===== config.mk =====
export PLATFORM = asap7
export DESIGN_NAME = serial_hsub
export DESIGN_NICKNAME = d
export VERILOG_FILES = /design/src/rtl/serial_hsub_pkg.sv /design/src/rtl/serial_hsub_cell.sv /design/src/rtl/serial_hsub.sv
export SDC_FILE = /design/constraint.sdc
export NUM_CORES = 1
export LEC_CHECK = 0
export BUFFER_PORTS_ARGS = -buffer_cell BUFx4_ASAP7_75t_R
export CAP_MARGIN = 20
export CORE_MARGIN = 0.5
export CORE_UTILIZATION = 60
export CORNER = TC
export CTS_CLUSTER_DIAMETER = 5
export DETAILED_ROUTE_END_ITERATION = 8
export GPL_TIMING_DRIVEN = 1
export PLACE_DENSITY = 0.82
export SLEW_MARGIN = 20
export SYNTH_ARGS = -nofsm -noshare
export SYNTH_HDL_FRONTEND = slang
export SYNTH_HIERARCHICAL = 1
export SYNTH_MINIMUM_KEEP_SIZE = 0
export SYNTH_SLANG_ARGS = --single-unit
export TNS_END_PERCENT = 1

===== constraint.sdc =====
# times in ps, capacitances in fF
create_clock -name clk -period 350 [get_ports clk]
set_input_delay 0 -clock clk [delete_from_list [all_inputs] [get_ports clk]]
set_output_delay 0 -clock clk [all_outputs]
set_load 2 [all_outputs]

===== src/rtl/serial_hsub_pkg.sv =====
// Shared types and constants for the bit-serial subtractor.
package serial_hsub_pkg;

  typedef enum logic [1:0] {
    IDLE = 2'd0,
    RUN  = 2'd1,
    DONE = 2'd2
  } hsub_state_t;

  localparam int HSUB_WIDTH_DEF = 8;

endpackage


===== src/rtl/serial_hsub_cell.sv =====
// Combinational half subtractor: d = x - y, bo = borrow out.
module hsub_cell (
  input  logic x,
  input  logic y,
  output logic d,
  output logic bo
);
  assign d  = x ^ y;
  assign bo = ~x & y;
endmodule


===== src/rtl/serial_hsub.sv =====
// Bit-serial a - b, LSB first, one bit per clock, valid/ready on both sides.
module serial_hsub
  import serial_hsub_pkg::*;
#(
  parameter int WIDTH = HSUB_WIDTH_DEF
) (
  input  logic             clk,
  input  logic             rst,
  input  logic             in_valid,
  output logic             in_ready,
  input  logic [WIDTH-1:0] a,
  input  logic [WIDTH-1:0] b,
  output logic             out_valid,
  input  logic             out_ready,
  output logic [WIDTH-1:0] diff,
  output logic             borrow,
  output logic             busy
);
  localparam int CW = $clog2(WIDTH);

  hsub_state_t      state, state_nxt;
  logic [WIDTH-1:0] a_sr, b_sr;
  logic [WIDTH-2:0] diff_sr;
  logic [WIDTH-1:0] diff_cat;
  logic [WIDTH-1:0] diff_q;
  logic [CW-1:0]    cnt;
  logic             br, borrow_q;
  logic             t, bo1, d, bo2, br_nxt, last;

  hsub_cell u_cell1 (.x(a_sr[0]), .y(b_sr[0]), .d(t), .bo(bo1));
  hsub_cell u_cell2 (.x(t),       .y(br),      .d(d), .bo(bo2));

  assign br_nxt = bo1 | bo2;
  assign last   = (cnt == CW'(WIDTH - 1));
  // Only WIDTH-1 partial bits are stored; the final bit joins them on the last edge.
  assign diff_cat = {d, diff_sr};

  always_ff @(posedge clk or posedge rst) begin
    if (rst) state <= IDLE;
    else     state <= state_nxt;
  end

  always_comb begin
    state_nxt = state;
    in_ready  = 1'b0;
    out_valid = 1'b0;
    busy      = 1'b0;
    case (state)
      IDLE: begin
        in_ready = 1'b1;
        if (in_valid) state_nxt = RUN;
      end
      RUN: begin
        busy = 1'b1;
        if (last) state_nxt = DONE;
      end
      DONE: begin
        busy      = 1'b1;
        out_valid = 1'b1;
        if (out_ready) state_nxt = IDLE;
      end
      default: state_nxt = IDLE;
    endcase
  end

  always_ff @(posedge clk or posedge rst) begin
    if (rst) begin
      a_sr     <= '0;
      b_sr     <= '0;
      diff_sr  <= '0;
      diff_q   <= '0;
      cnt      <= '0;
      br       <= 1'b0;
      borrow_q <= 1'b0;
    end else begin
      case (state)
        IDLE: if (in_valid) begin
          a_sr <= a;
          b_sr <= b;
          br   <= 1'b0;
          cnt  <= '0;
        end
        RUN: begin
          a_sr    <= a_sr >> 1;
          b_sr    <= b_sr >> 1;
          diff_sr <= diff_cat[WIDTH-1:1];
          br      <= br_nxt;
          if (!last) cnt <= cnt + 1'b1;
          else begin
            diff_q   <= diff_cat;
            borrow_q <= br_nxt;
          end
        end
        default: ;
      endcase
    end
  end

  assign diff   = diff_q;
  assign borrow = borrow_q;

endmodule


## Word level (Yosys, flattened, before mapping)

Cells that the tools add are included.

| cells by class | value |
|---|---|
| equality and inequality tests | 7 |
| reduce and logical (&&, ||, !) cells | 7 |
| $add $sub $neg | 1 |
| multiplexer cells | 16 |
| bitwise logic cells | 7 |

Operators with widths:

| kind | number |
|---|---|
| case mux 8 bit (2 select lines) | 2 |
| 2-to-1 mux 8 bit | 2 |
| inequality test 2 bit (second input constant) | 4 |
| 2-to-1 mux 2 bit | 3 |
| 2-to-1 mux 3 bit | 2 |
| case mux 2 bit (3 select lines) | 1 |
| case mux 3 bit (2 select lines) | 1 |
| AND reduction 3 bit | 2 |
| 2-to-1 mux 1 bit | 4 |
| AND reduction 2 bit | 2 |
| adder 3 x 1 -> 3 bit (second input constant) | 1 |
| equality test 3 bit (second input constant) | 1 |
| bitwise AND 1 bit | 2 |
| equality test 2 x 1 -> 1 bit (second input constant) | 1 |
| equality test 2 bit (second input constant) | 1 |
| logical NOT 2 bit | 1 |
| inverter 1 bit | 2 |
| case mux 1 bit (2 select lines) | 1 |
| nonzero test 2 bit | 1 |
| OR reduction 2 bit | 1 |
| XOR 1 bit | 2 |
| bitwise OR 1 bit | 1 |

| word-level totals | value |
|---|---|
| bits of input ports | 20 |
| word-level logic and storage cells | 46 |
| bits in registers | 38 |

## Logic depth before layout (Yosys ltp)

Gate-level depths: netlist of run 1.

| logic depth | value |
|---|---|
| depth after elaboration | 5 |
| depth in mapped cells | 6 |

## By module

Netlist of run 1, hierarchy kept.

Modules (own cells, without submodules):

| module | cells an instance | area each (µm²) | instances |
|---|---|---|---|
| serial_hsub | 187 | 27.454 | 1 |
| hsub_cell | 3 | 0.306 | 2 |

## Worst setup path before layout of run 1

No wires, ideal clock.

| timing path | value |
|---|---|
| path kind | reg-to-reg |
| from | register state[0] |
| to | register a_sr[0] |
| slack | 122.3 ps |
| clock period less this slack | 227.7 ps |
| library setup time | 25.8 ps |
| cell stages (with the launch flop) | 6 |
| data arrival time | 201.9 ps |
| required time | 324.2 ps |
| cells stage by stage | DFFASRHQNx1 > INVx2 > AND2x2 > BUFx2 > OA211x2 > AOI21x1 |

| on the way | value |
|---|---|
| word-level cells in the longest chain between the ends | 3 |
| elaborated cells between the ends (all ways) | 6 |
| classes of those cells | eq/ne (2); mux (1); reduce/logical (3) |

Ends and longest elaborated chain:

| item | RTL line | RTL |
|---|---|---|
| start: declaration | serial_hsub.sv:21 | `hsub_state_t state, state_nxt;` |
| start signal: assignment | serial_hsub.sv:40 | `else state <= state_nxt;` |
| equality test 2 x 1 -> 1 bit / logical NOT 2 bit (equally long branches) | serial_hsub.sv:76 | `case (state)` |
| nonzero test 2 bit (no source line) / inequality test 2 bit (equally long branches) | n/a |  |
| AND reduction 2 bit (no source line) | n/a |  |
| end signal: assignment | serial_hsub.sv:84 | `a_sr <= a_sr >> 1;` |
| end: declaration | serial_hsub.sv:22 | `logic [WIDTH-1:0] a_sr, b_sr;` |

Several ways; a longest one is shown, not always the timed one.
A chain may end at the register's enable or synchronous reset.

## Worst setup path in the final report of run 1

| timing path | value |
|---|---|
| from | register state[1] |
| to | output busy |

| on the way | value |
|---|---|
| word-level cells in the longest chain between the ends | 3 |
| elaborated cells between the ends (all ways) | 4 |
| classes of those cells | eq/ne (2); mux (1); reduce/logical (1) |

Ends and longest elaborated chain:

| item | RTL line | RTL |
|---|---|---|
| equality test 2 bit / equality test 2 x 1 -> 1 bit (equally long branches) | serial_hsub.sv:48 | `case (state)` |
| OR reduction 2 bit (no source line) * | n/a |  |
| 2-to-1 mux 1 bit * | serial_hsub.sv:48 |  |
| end: declaration | serial_hsub.sv:17 | `output logic busy` |

Mark *: on every way between the ends. The rest lies on a longest branch, timed or not.

==> results of run 1 <==
-- synth_stat cells, drive strengths merged --
library cell / instances
OA21: 13
TIEHI: 1
AOI21: 20
AND3: 7
NOR2: 2
OR5: 1
AO21: 5
OAI21: 3
AO32: 1
AO22: 4
INV: 36
OA211: 14
NAND2: 12
AND2: 6
OR2: 1
DFFASRHQN: 38
OR3: 15
XOR2: 2
BUF: 12
-- layout make-up --
cell class	count	share of cell area
sequential	38	0.401
clock buffer	8	0.0227
inverter	36	0.0446
tap	50	0.0406
timing repair buffer	56	0.140
multi-input combinational	106	0.305
tie	38	0.0463
-- flip-flops by register name (all words and copies together), names as in the netlist --
name	flops
diff	8
b_sr	8
state	2
br	1
a_sr	8
cnt	3
borrow	1
diff_sr	7
-- worst max-delay path by stage --
stage | from | end | slack [ps]
6_report | state[1] | busy | 53
5_1_grt | state[1] | busy | 39
4_1_cts | state[1] | busy | 53
3_5_place_dp | state[1] | borrow | 73
3_3_place_gp | state[1] | borrow | 77
2_1_floorplan | state[0] | a_sr[0] | 122
-- through the flow --
stage                     worst slack (ps)  hold slack, ps
after CTS                             52.9            3.20
after global routing                  38.6            2.91
after global placement                76.9            22.7
after floorplan                        122           -3.63
final                                 53.2            4.45
after detailed placement              72.9            21.2
-- worst max-delay path: stages, from the launching register on --
cell and delay, ps:
DFFASRHQNx1 103, INVx2 59, NAND2x1 30, NAND2x1 19, BUFx4 32
-- timing repair --
item | CTS | global route
setup buffers | 0 | 0
hold endpoints to repair | 56 | 0
hold buffers | 22 | 0
-- metal layers --
layer,global-route usage,wire (um),vias up
M6,0,0,0
M3,0.211,236,137
M4,0.0246,41,25
M7,0,0,-
M2,0.226,166,1139
M1,-,-,769
M5,0.0390,17,0
-- power groups by stage --
stage          clock network [mW]  registers, mW  logic [mW]
5_1_grt                    0.0832          0.280       0.405
3_3_place_gp                    0          0.279       0.377
2_1_floorplan                   0          0.271       0.340
6_report                   0.0790          0.277       0.387
3_5_place_dp                    0          0.281       0.380
4_1_cts                    0.0800          0.276       0.387
-- kinds of logic after synthesis --
| group | synth area share |
|---|---|
| simple gates | 0.138 |
| other cells | 0.00156 |
| compound gates | 0.239 |
| xor+xnor | 0.0125 |
| flops | 0.513 |
| buf+inv | 0.0951 |
==> out/metrics.cfg, run 1 <==
[outcome]
outcome=finished clean

[power]
switchingPower_uw=282
share_seq_of_total_power=0.373
power.leakage_nw=23.5
p_total_uw=743
p_int_uw=461
power_density_nw_per_um2=20700
pwr-share-clk=0.106
irDropWorstVdd_mv=4.68
pwr-share-comb=0.521
switching_share=0.379

[clock_tree]
cts_tree=done
cts.htree.levels=2
cts_resized=0
cts.sinks=38
clk_latency_ps=52
cts_buffer_depth=2
cts.clk_slew.worst_paths_ps=34
root_buffer=BUFx2
numCtsBuffers=5

[route]
firstDrtPassIters=4
vias=2070
ant_nets=0
drtIter0Drc=64
drc_errors=0
wl_per_cell_um=1.39
via_per_inst=6.23
drt-total-wl_um=462

[final_layout]
antenna_cells=0
area_growth_pct=28.0
mostFrequentLayoutCells=DFFASRHQNx1, TIEHIx1, INVx1
final_util=0.788
multi_input_area_sq_um=10.9
drive_above_1_share=0.355
nets=301
fillCellCount=214
finalInstanceArea_sq_um=35.9
seq_area_sq_um=14.4
layout.cells.non_filler=332

[timing]
tns_ps=0
rsz0062_at_grt=false
finalHoldViolCount=0
finalCritPeriodShare=0.848
slew_viol_final=0
setup_violations=0
clock.fmax_mhz=3370
skew_ps=4.68
worstMarginPinSlew_ps=134
fin_crit_ps=297
max-slew-margin-rel=0.580

[yosys]
avgSynthCellArea_sq_um=0.145
yosysTopAreaCell=DFFASRHQNx1
postSynthCellCount=193
yosysTopAreaCellShare=0.513
yosysWarningCount=34
synth_cell_types=22
synth_seq_cells=38
ys_seq_area_frac=0.513
synth_area_sq_um=28.1
yosys-top-cells-area=DFFASRHQNx1, AOI21x1, OA211x2

[critical_path]
cp.arrival_ps=297
r2r_slack_ps=65
critPathLaunchType=flop
worstSetupEndpointType=primary output
critPathKind=flop to primary output
rr_worst_depth=4
crit_required_ps=350
timing.rr.start=state[1]
critPathMaxFanout=20
r2r_end=borrow

[die]
die_y_um=7.84
initial_core_util=0.616
io_pins=32
dieArea_sq_um=61.4
die_w_um=7.84
coreArea_sq_um=45.6
rows=25

[min_path]
whs_path_depth=5
hp-class=input port to flop
hp-start=a[4]
hold_end=a_sr[4]

[global_routing]
grt_pass1_wl_um=771
grt_use_total=0.102
grt_max_degree=39
grt_pass1_vias=1909
grt_overflow=0

[placed_design]
hpwl_um=322
place_congestion=0.520
io_buffers=31
placed_cells=302
placed_area_sq_um=33.5

[job]
max-cap-violations=0

Power figures use the tool's default switching activity.
==> inputs of run 2 (changes only) <==
--- a/config.mk
+++ b/config.mk
@@ -5,15 +5,16 @@
 export SDC_FILE = /design/constraint.sdc
 export NUM_CORES = 1
 export LEC_CHECK = 0
+export ABC_AREA = 1
 export BUFFER_PORTS_ARGS = -buffer_cell BUFx4_ASAP7_75t_R
 export CAP_MARGIN = 20
 export CORE_MARGIN = 0.5
-export CORE_UTILIZATION = 60
+export CORE_UTILIZATION = 57
 export CORNER = TC
 export CTS_CLUSTER_DIAMETER = 5
 export DETAILED_ROUTE_END_ITERATION = 8
 export GPL_TIMING_DRIVEN = 1
-export PLACE_DENSITY = 0.82
+export PLACE_DENSITY = 0.79
 export SLEW_MARGIN = 20
 export SYNTH_ARGS = -nofsm -noshare
 export SYNTH_HDL_FRONTEND = slang
==> constraint.sdc (replaced) <==
# times in ps, capacitances in fF
create_clock -name clk -period 280 [get_ports clk]
set_input_delay 0 -clock clk [delete_from_list [all_inputs] [get_ports clk]]
set_output_delay 0 -clock clk [all_outputs]
set_load 2 [all_outputs]
==> run 2 against run 1 <==
Clock power down 2%. Via count fell by 4.4%. Global-route usage is 0.56 points lower. Critical endpoint unchanged. Clock-buffer cell count shrank 2. Critical path depth grew 1. Power rose by 22%.
==> out/metrics.cfg, run 2 <==
[outcome]
outcome=finished clean

[clock_tree]
cts.clk_slew.worst_paths_ps=32  ; -2 ps
cts.sinks=38  ; unchanged
root_buffer=BUFx2
ctsHoldBuffers=39  ; +77%
cts_resized=0  ; unchanged
cts_buffer_depth=2  ; unchanged
clk_latency_ps=51  ; about the same
numCtsBuffers=5  ; unchanged
cts_tree=done
cts_setup_buffers=0  ; unchanged
cts.htree.levels=2  ; unchanged

[die]
io_pins=32  ; unchanged
rows=26  ; +4.0%
initial_core_util=0.584  ; -0.0320
coreArea_sq_um=49.7  ; +9.0%
die_y_um=8.13  ; +3.7%
dieArea_sq_um=66.1  ; +7.6%
die_w_um=8.13  ; +3.7%

[yosys]
ys_seq_area_frac=0.497  ; -0.0165
synth_area_sq_um=29.0  ; +3.3%
avgSynthCellArea_sq_um=0.151  ; +3.9%
yosysWarningCount=34  ; unchanged
synthArstFlopShare=1.00  ; unchanged
postSynthCellCount=192  ; -0.52%
synthMostInstantiatedCell=OAI21x1
synth_ff_type=DFFASRHQNx1
synth_seq_cells=38  ; unchanged
synth_cell_types=22  ; unchanged
yosys-top-cells-area=DFFASRHQNx1, OAI21x1, AOI21x1
synth.top_cells.by_count=OAI21x1, DFFASRHQNx1, INVx1
yosysTopAreaCellShare=0.497  ; -0.0165
yosysTopAreaCell=DFFASRHQNx1

[placed_design]
place_ws_ps=58.0  ; -14.9 ps
placed_area_sq_um=34.9  ; +4.3%
hpwl_um=318  ; -1.5%
placed_cells=309  ; +2.3%
io_buffers=31  ; unchanged
place_congestion=0.509  ; -2.2%

[power]
pwr-share-clk=0.085  ; -0.021
switchingPower_uw=403  ; +43%
power_density_nw_per_um2=23600  ; +14%
power.leakage_nw=26.0  ; +11%
pwr-share-comb=0.565  ; +0.044
switching_share=0.445  ; +0.0654
share_seq_of_total_power=0.349  ; -0.024
p_int_uw=503  ; +9.0%
irDropWorstVdd_mv=7.52  ; +61%

[route]
vias=1978  ; -4.4%
wl_m4_um=25  ; -39%
drt-total-wl_um=467  ; +1.1%
via_per_inst=5.59  ; -10%
drc_errors=0  ; unchanged
wl_per_cell_um=1.32  ; -5.2%
firstDrtPassIters=2  ; -2
drtIter0Drc=15  ; -77%
ant_nets=0  ; unchanged
m3_length_um=260  ; +10%
wl_m2_um=162  ; -2.4%

[timing]
finalHoldViolCount=0  ; unchanged
finalCritPeriodShare=0.935
tns_ps=0  ; unchanged
max-slew-margin-rel=0.651  ; +0.0715
timing.hold.ws_ps=6.04  ; +1.59 ps
rsz0062_at_grt=false
worstMarginPinSlew_ps=112  ; -22.9 ps
clock.fmax_mhz=3820
setup_slack_ps=18.3  ; -34.9 ps
skew_ps=5.07  ; +0.392 ps
fin_crit_ps=262
setup_violations=0  ; unchanged
slew_viol_final=0  ; unchanged

[min_path]
hp-class=input port to flop

[global_routing]
grt_use_total=0.0968  ; -0.00556
grt_pass1_wl_um=812  ; +5.3%
grt_pass1_vias=1984  ; +3.9%
grt_overflow=0  ; unchanged
grt_max_degree=39  ; unchanged

[final_layout]
area_growth_pct=32.1
antenna_cells=0  ; unchanged
seq_area_sq_um=14.4  ; unchanged
finalInstanceArea_sq_um=38.3  ; +6.7%
mostFrequentLayoutCells=BUFx2, OAI21x1, DFFASRHQNx1, TIEHIx1, BUFx4
layout.cells.non_filler=354  ; +6.6%
multi_input_area_sq_um=12.1  ; +11%
nets=323  ; +7.3%
final_common_cell=BUFx2
drive_above_1_share=0.341  ; -0.0136
fillCellCount=258  ; +21%

[critical_path]
critPathMaxFanout=7  ; -65%
worstSetupEndpointType=primary output
critPathLaunchType=flop
critPathKind=flop to primary output
cp.arrival_ps=262  ; -35 ps
crit_required_ps=280  ; -70 ps

[job]
max-cap-violations=0  ; unchanged

==> run 2: worst paths after layout <==
check	from	to	slack (ps)	depth (start not counted)
setup / recovery	state[0]	busy	18	5
min in group asynchronous	rst	a_sr[3]	9	4
hold / removal	a[6]	a_sr[6]	6	5
hold reg to reg	diff_sr[0]	diff[0]	53	1
max in group asynchronous	rst	cnt[2]	238	4
setup reg to reg	state[0]	state[1]	48	5
==> run 2: cells by family after synthesis <==
kind of cell,count (synthesis),synth area share
AND/OR/NAND/NOR,46,0.143
flip-flops,38,0.497
buffers and inverters,38,0.0830
other,1,0.00151
XOR/XNOR,2,0.0121
AO/OA/AOI/OAI,67,0.264
==> run 2: per-stage QoR <==
stage                     utilization  total power, mW
final                           0.772            0.906
after global routing            0.772            0.943
after CTS                       0.772            0.909
after detailed placement        0.703            0.823
after global placement          0.703            0.815
after floorplan                     -            0.754
==> run 2: cell type report <==
| cell class | instances | area share |
|---|---|---|
| sequential | 38 | 0.376 |
| multi-input combinational | 115 | 0.317 |
| timing repair buffer | 76 | 0.174 |
| tie | 38 | 0.0434 |
| tap | 52 | 0.0396 |
| inverter | 29 | 0.0365 |
| clock buffer | 6 | 0.0141 |
==> run 2: layer usage <==
| layer | track usage | vias to the layer above | share of wire |
|---|---|---|---|
| M1 | - | 786 | - |
| M2 | 0.198 | 1083 | 0.35 |
| M3 | 0.207 | 85 | 0.56 |
| M4 | 0.0307 | 24 | 0.054 |
| M5 | 0.0348 | 0 | 0.041 |
| M6 | 0 | 0 | 0 |
| M7 | 0 | - | 0 |
==> run 2: worst max-delay path, stage by stage (launching register included) <==
cell,delay (ps)
DFFASRHQNx1,87
INVx1,43
NOR2x1,22
INVx1,19
NAND2x1,10
BUFx4,28
==> run 2: power by group through the flow <==
| stage | Combinational, mW | Clock, mW | Sequential (mW) |
|---|---|---|---|
| final | 0.512 | 0.0773 | 0.316 |
| after global placement | 0.494 | 0 | 0.321 |
| after detailed placement | 0.501 | 0 | 0.323 |
| after global routing | 0.540 | 0.0824 | 0.321 |
| after CTS | 0.513 | 0.0787 | 0.317 |
| after floorplan | 0.439 | 0 | 0.315 |
==> inputs of run 3 (changes only) <==
--- a/config.mk
+++ b/config.mk
@@ -8,7 +8,7 @@
 export ABC_AREA = 1
 export BUFFER_PORTS_ARGS = -buffer_cell BUFx4_ASAP7_75t_R
 export CAP_MARGIN = 20
-export CORE_MARGIN = 0.5
+export CORE_MARGIN = 1
 export CORE_UTILIZATION = 57
 export CORNER = TC
 export CTS_CLUSTER_DIAMETER = 5
==> run 3 against run 2 <==
Worst hold slack got worse by 3.3 ps. Design area up 0.57%. Combinational power decreased by 0.8%. Critical path type unchanged. Highest routed layer unchanged.
==> out/metrics.cfg, run 3 (synthesis gave the netlist of run 2 again) <==
[critical_path]
worstSetupEndpointType=primary output
rr_worst_depth=6  ; +1
critPathLaunchType=flop
critPathMaxFanout=7  ; unchanged
critPathKind=flop to primary output
crit_required_ps=280  ; about the same
cp.arrival_ps=259  ; -3 ps

[power]
irDropWorstVdd_mv=7.24  ; -3.7%
power_density_nw_per_um2=24000  ; +1.5%
power.leakage_nw=26.3  ; +1.0%
p_total_uw=925  ; +2.1%

[global_routing]
grt_pass1_wl_um=819  ; +0.86%
grt_overflow=0  ; unchanged
grt_use_total=0.0749  ; -0.0219
grt_pass1_vias=1943  ; -2.1%
grt_max_degree=39  ; unchanged

[final_layout]
final_common_cell=BUFx2
fillCellCount=261  ; +1.2%
drive_above_1_share=0.345  ; +0.00434
area_growth_pct=32.9
finalInstanceArea_sq_um=38.5  ; +0.57%
nets=323  ; unchanged
antenna_cells=0  ; unchanged
mostFrequentLayoutCells=BUFx2, OAI21x1, DFFASRHQNx1, TIEHIx1, BUFx4

[clock_tree]
clk_latency_ps=53  ; +2 ps
numCtsBuffers=5  ; unchanged
cts.clk_slew.worst_paths_ps=36  ; +4 ps
cts.htree.levels=2  ; unchanged
cts_setup_buffers=0  ; unchanged
cts.sinks=38  ; unchanged
root_buffer=BUFx2
cts_buffer_depth=2  ; unchanged
cts_tree=done

[placed_design]
place_congestion=0.512  ; +0.73%
place_ws_ps=48.5  ; -9.52 ps
hpwl_um=325  ; +2.2%
io_buffers=31  ; unchanged
placed_area_sq_um=34.9  ; -0.17%

[route]
ant_nets=0  ; unchanged
drtIter0Drc=44  ; +29
vias=2017  ; +2.0%
wl_per_cell_um=1.35  ; +2.2%
via_per_inst=5.67  ; +1.4%
drc_errors=0  ; unchanged
firstDrtPassIters=4  ; +2
drt-total-wl_um=480  ; +2.8%

[min_path]
hp-class=input port to flop
whs_path_depth=5  ; unchanged

[die]
io_pins=32  ; unchanged
die_y_um=9.13  ; +12%
die_w_um=9.13  ; +12%
rows=26  ; unchanged
coreArea_sq_um=49.7  ; unchanged
initial_core_util=0.584  ; unchanged
dieArea_sq_um=83.4  ; +26%

[timing]
clock.fmax_mhz=3860  ; +1.0%
max-slew-margin-rel=0.649  ; -0.00289
slew_viol_final=0  ; unchanged
setup_violations=0  ; unchanged
finalCritPeriodShare=0.925  ; -0.00960
setup_slack_ps=21.0  ; +2.69 ps
rsz0062_at_grt=false
skew_ps=5.67  ; +0.600 ps
fin_crit_ps=259  ; -2.69 ps
tns_ps=0  ; unchanged
finalHoldViolCount=0  ; unchanged
worstMarginPinSlew_ps=112  ; +0.924 ps

[job]
max-cap-violations=0  ; unchanged

[outcome]
outcome=finished clean

-- run 3: changes by cell type in the layout (fill, tap and decap cells not counted), sizes merged --
| cell | previous run | this run |
|---|---|---|
| BUF | 82 | 84 |
-- run 3: layer usage --
metal	global-route usage	routed length, um	up-vias
M1	-	-	789
M2	0.158	174	1112
M3	0.146	241	82
M4	0.0225	33	34
M5	0.0415	30	0
M6	0	0	0
M7	0	0	-
-- run 3: worst max-delay path, cell delays in order (launching register included) --
cell	delay [ps]
DFFASRHQNx1	85
INVx1	43
NOR2x1	22
INVx1	18
NAND2x1	10
BUFx4	28
-- run 3: cell type report --
type,count,area (sq um),share of cell area
Multi-Input combinational cell,115,12.1,0.315
Tap cell,52,1.52,0.0393
Clock buffer,8,0.816,0.0212
Inverter,29,1.40,0.0363
Tie cell,38,1.66,0.0431
Sequential cell,38,14.4,0.374
Timing Repair Buffer,76,6.59,0.171
-- run 3: final timing paths --
path / from / endpoint / slack, ps
setup / recovery: state[0] / busy / 21
hold / removal: a[4] / a_sr[4] / 3
setup reg to reg: cnt[0] / state[1] / 31
hold reg to reg: diff_sr[0] / diff[0] / 48
max in group asynchronous: rst / diff[2] / 241
min in group asynchronous: rst / a_sr[3] / 3
-- run 3: power by group --
group	internal [mW]	leakage, nW	total, mW	switching [mW]
logic	0.206	18.8	0.508	0.302
clock network	0.0485	0.955	0.100	0.0518
registers	0.264	6.55	0.316	0.0526
-- run 3: repair_timing --
action / CTS / global route
gates resized for setup: 0 / 0
hold endpoints to repair: 56 / 0
hold buffers: 39 / 0
-- run 3: stage by stage --
stage | util | instances | hold WS (ps)
CTS | 0.776 | 356 | 0.500
detailed placement | 0.702 | 309 | 18.9
finish | 0.776 | 356 | 2.77
floorplan | - | 229 | -3.63
global route | 0.776 | 356 | 0.516
global placement | 0.702 | 309 | 18.8
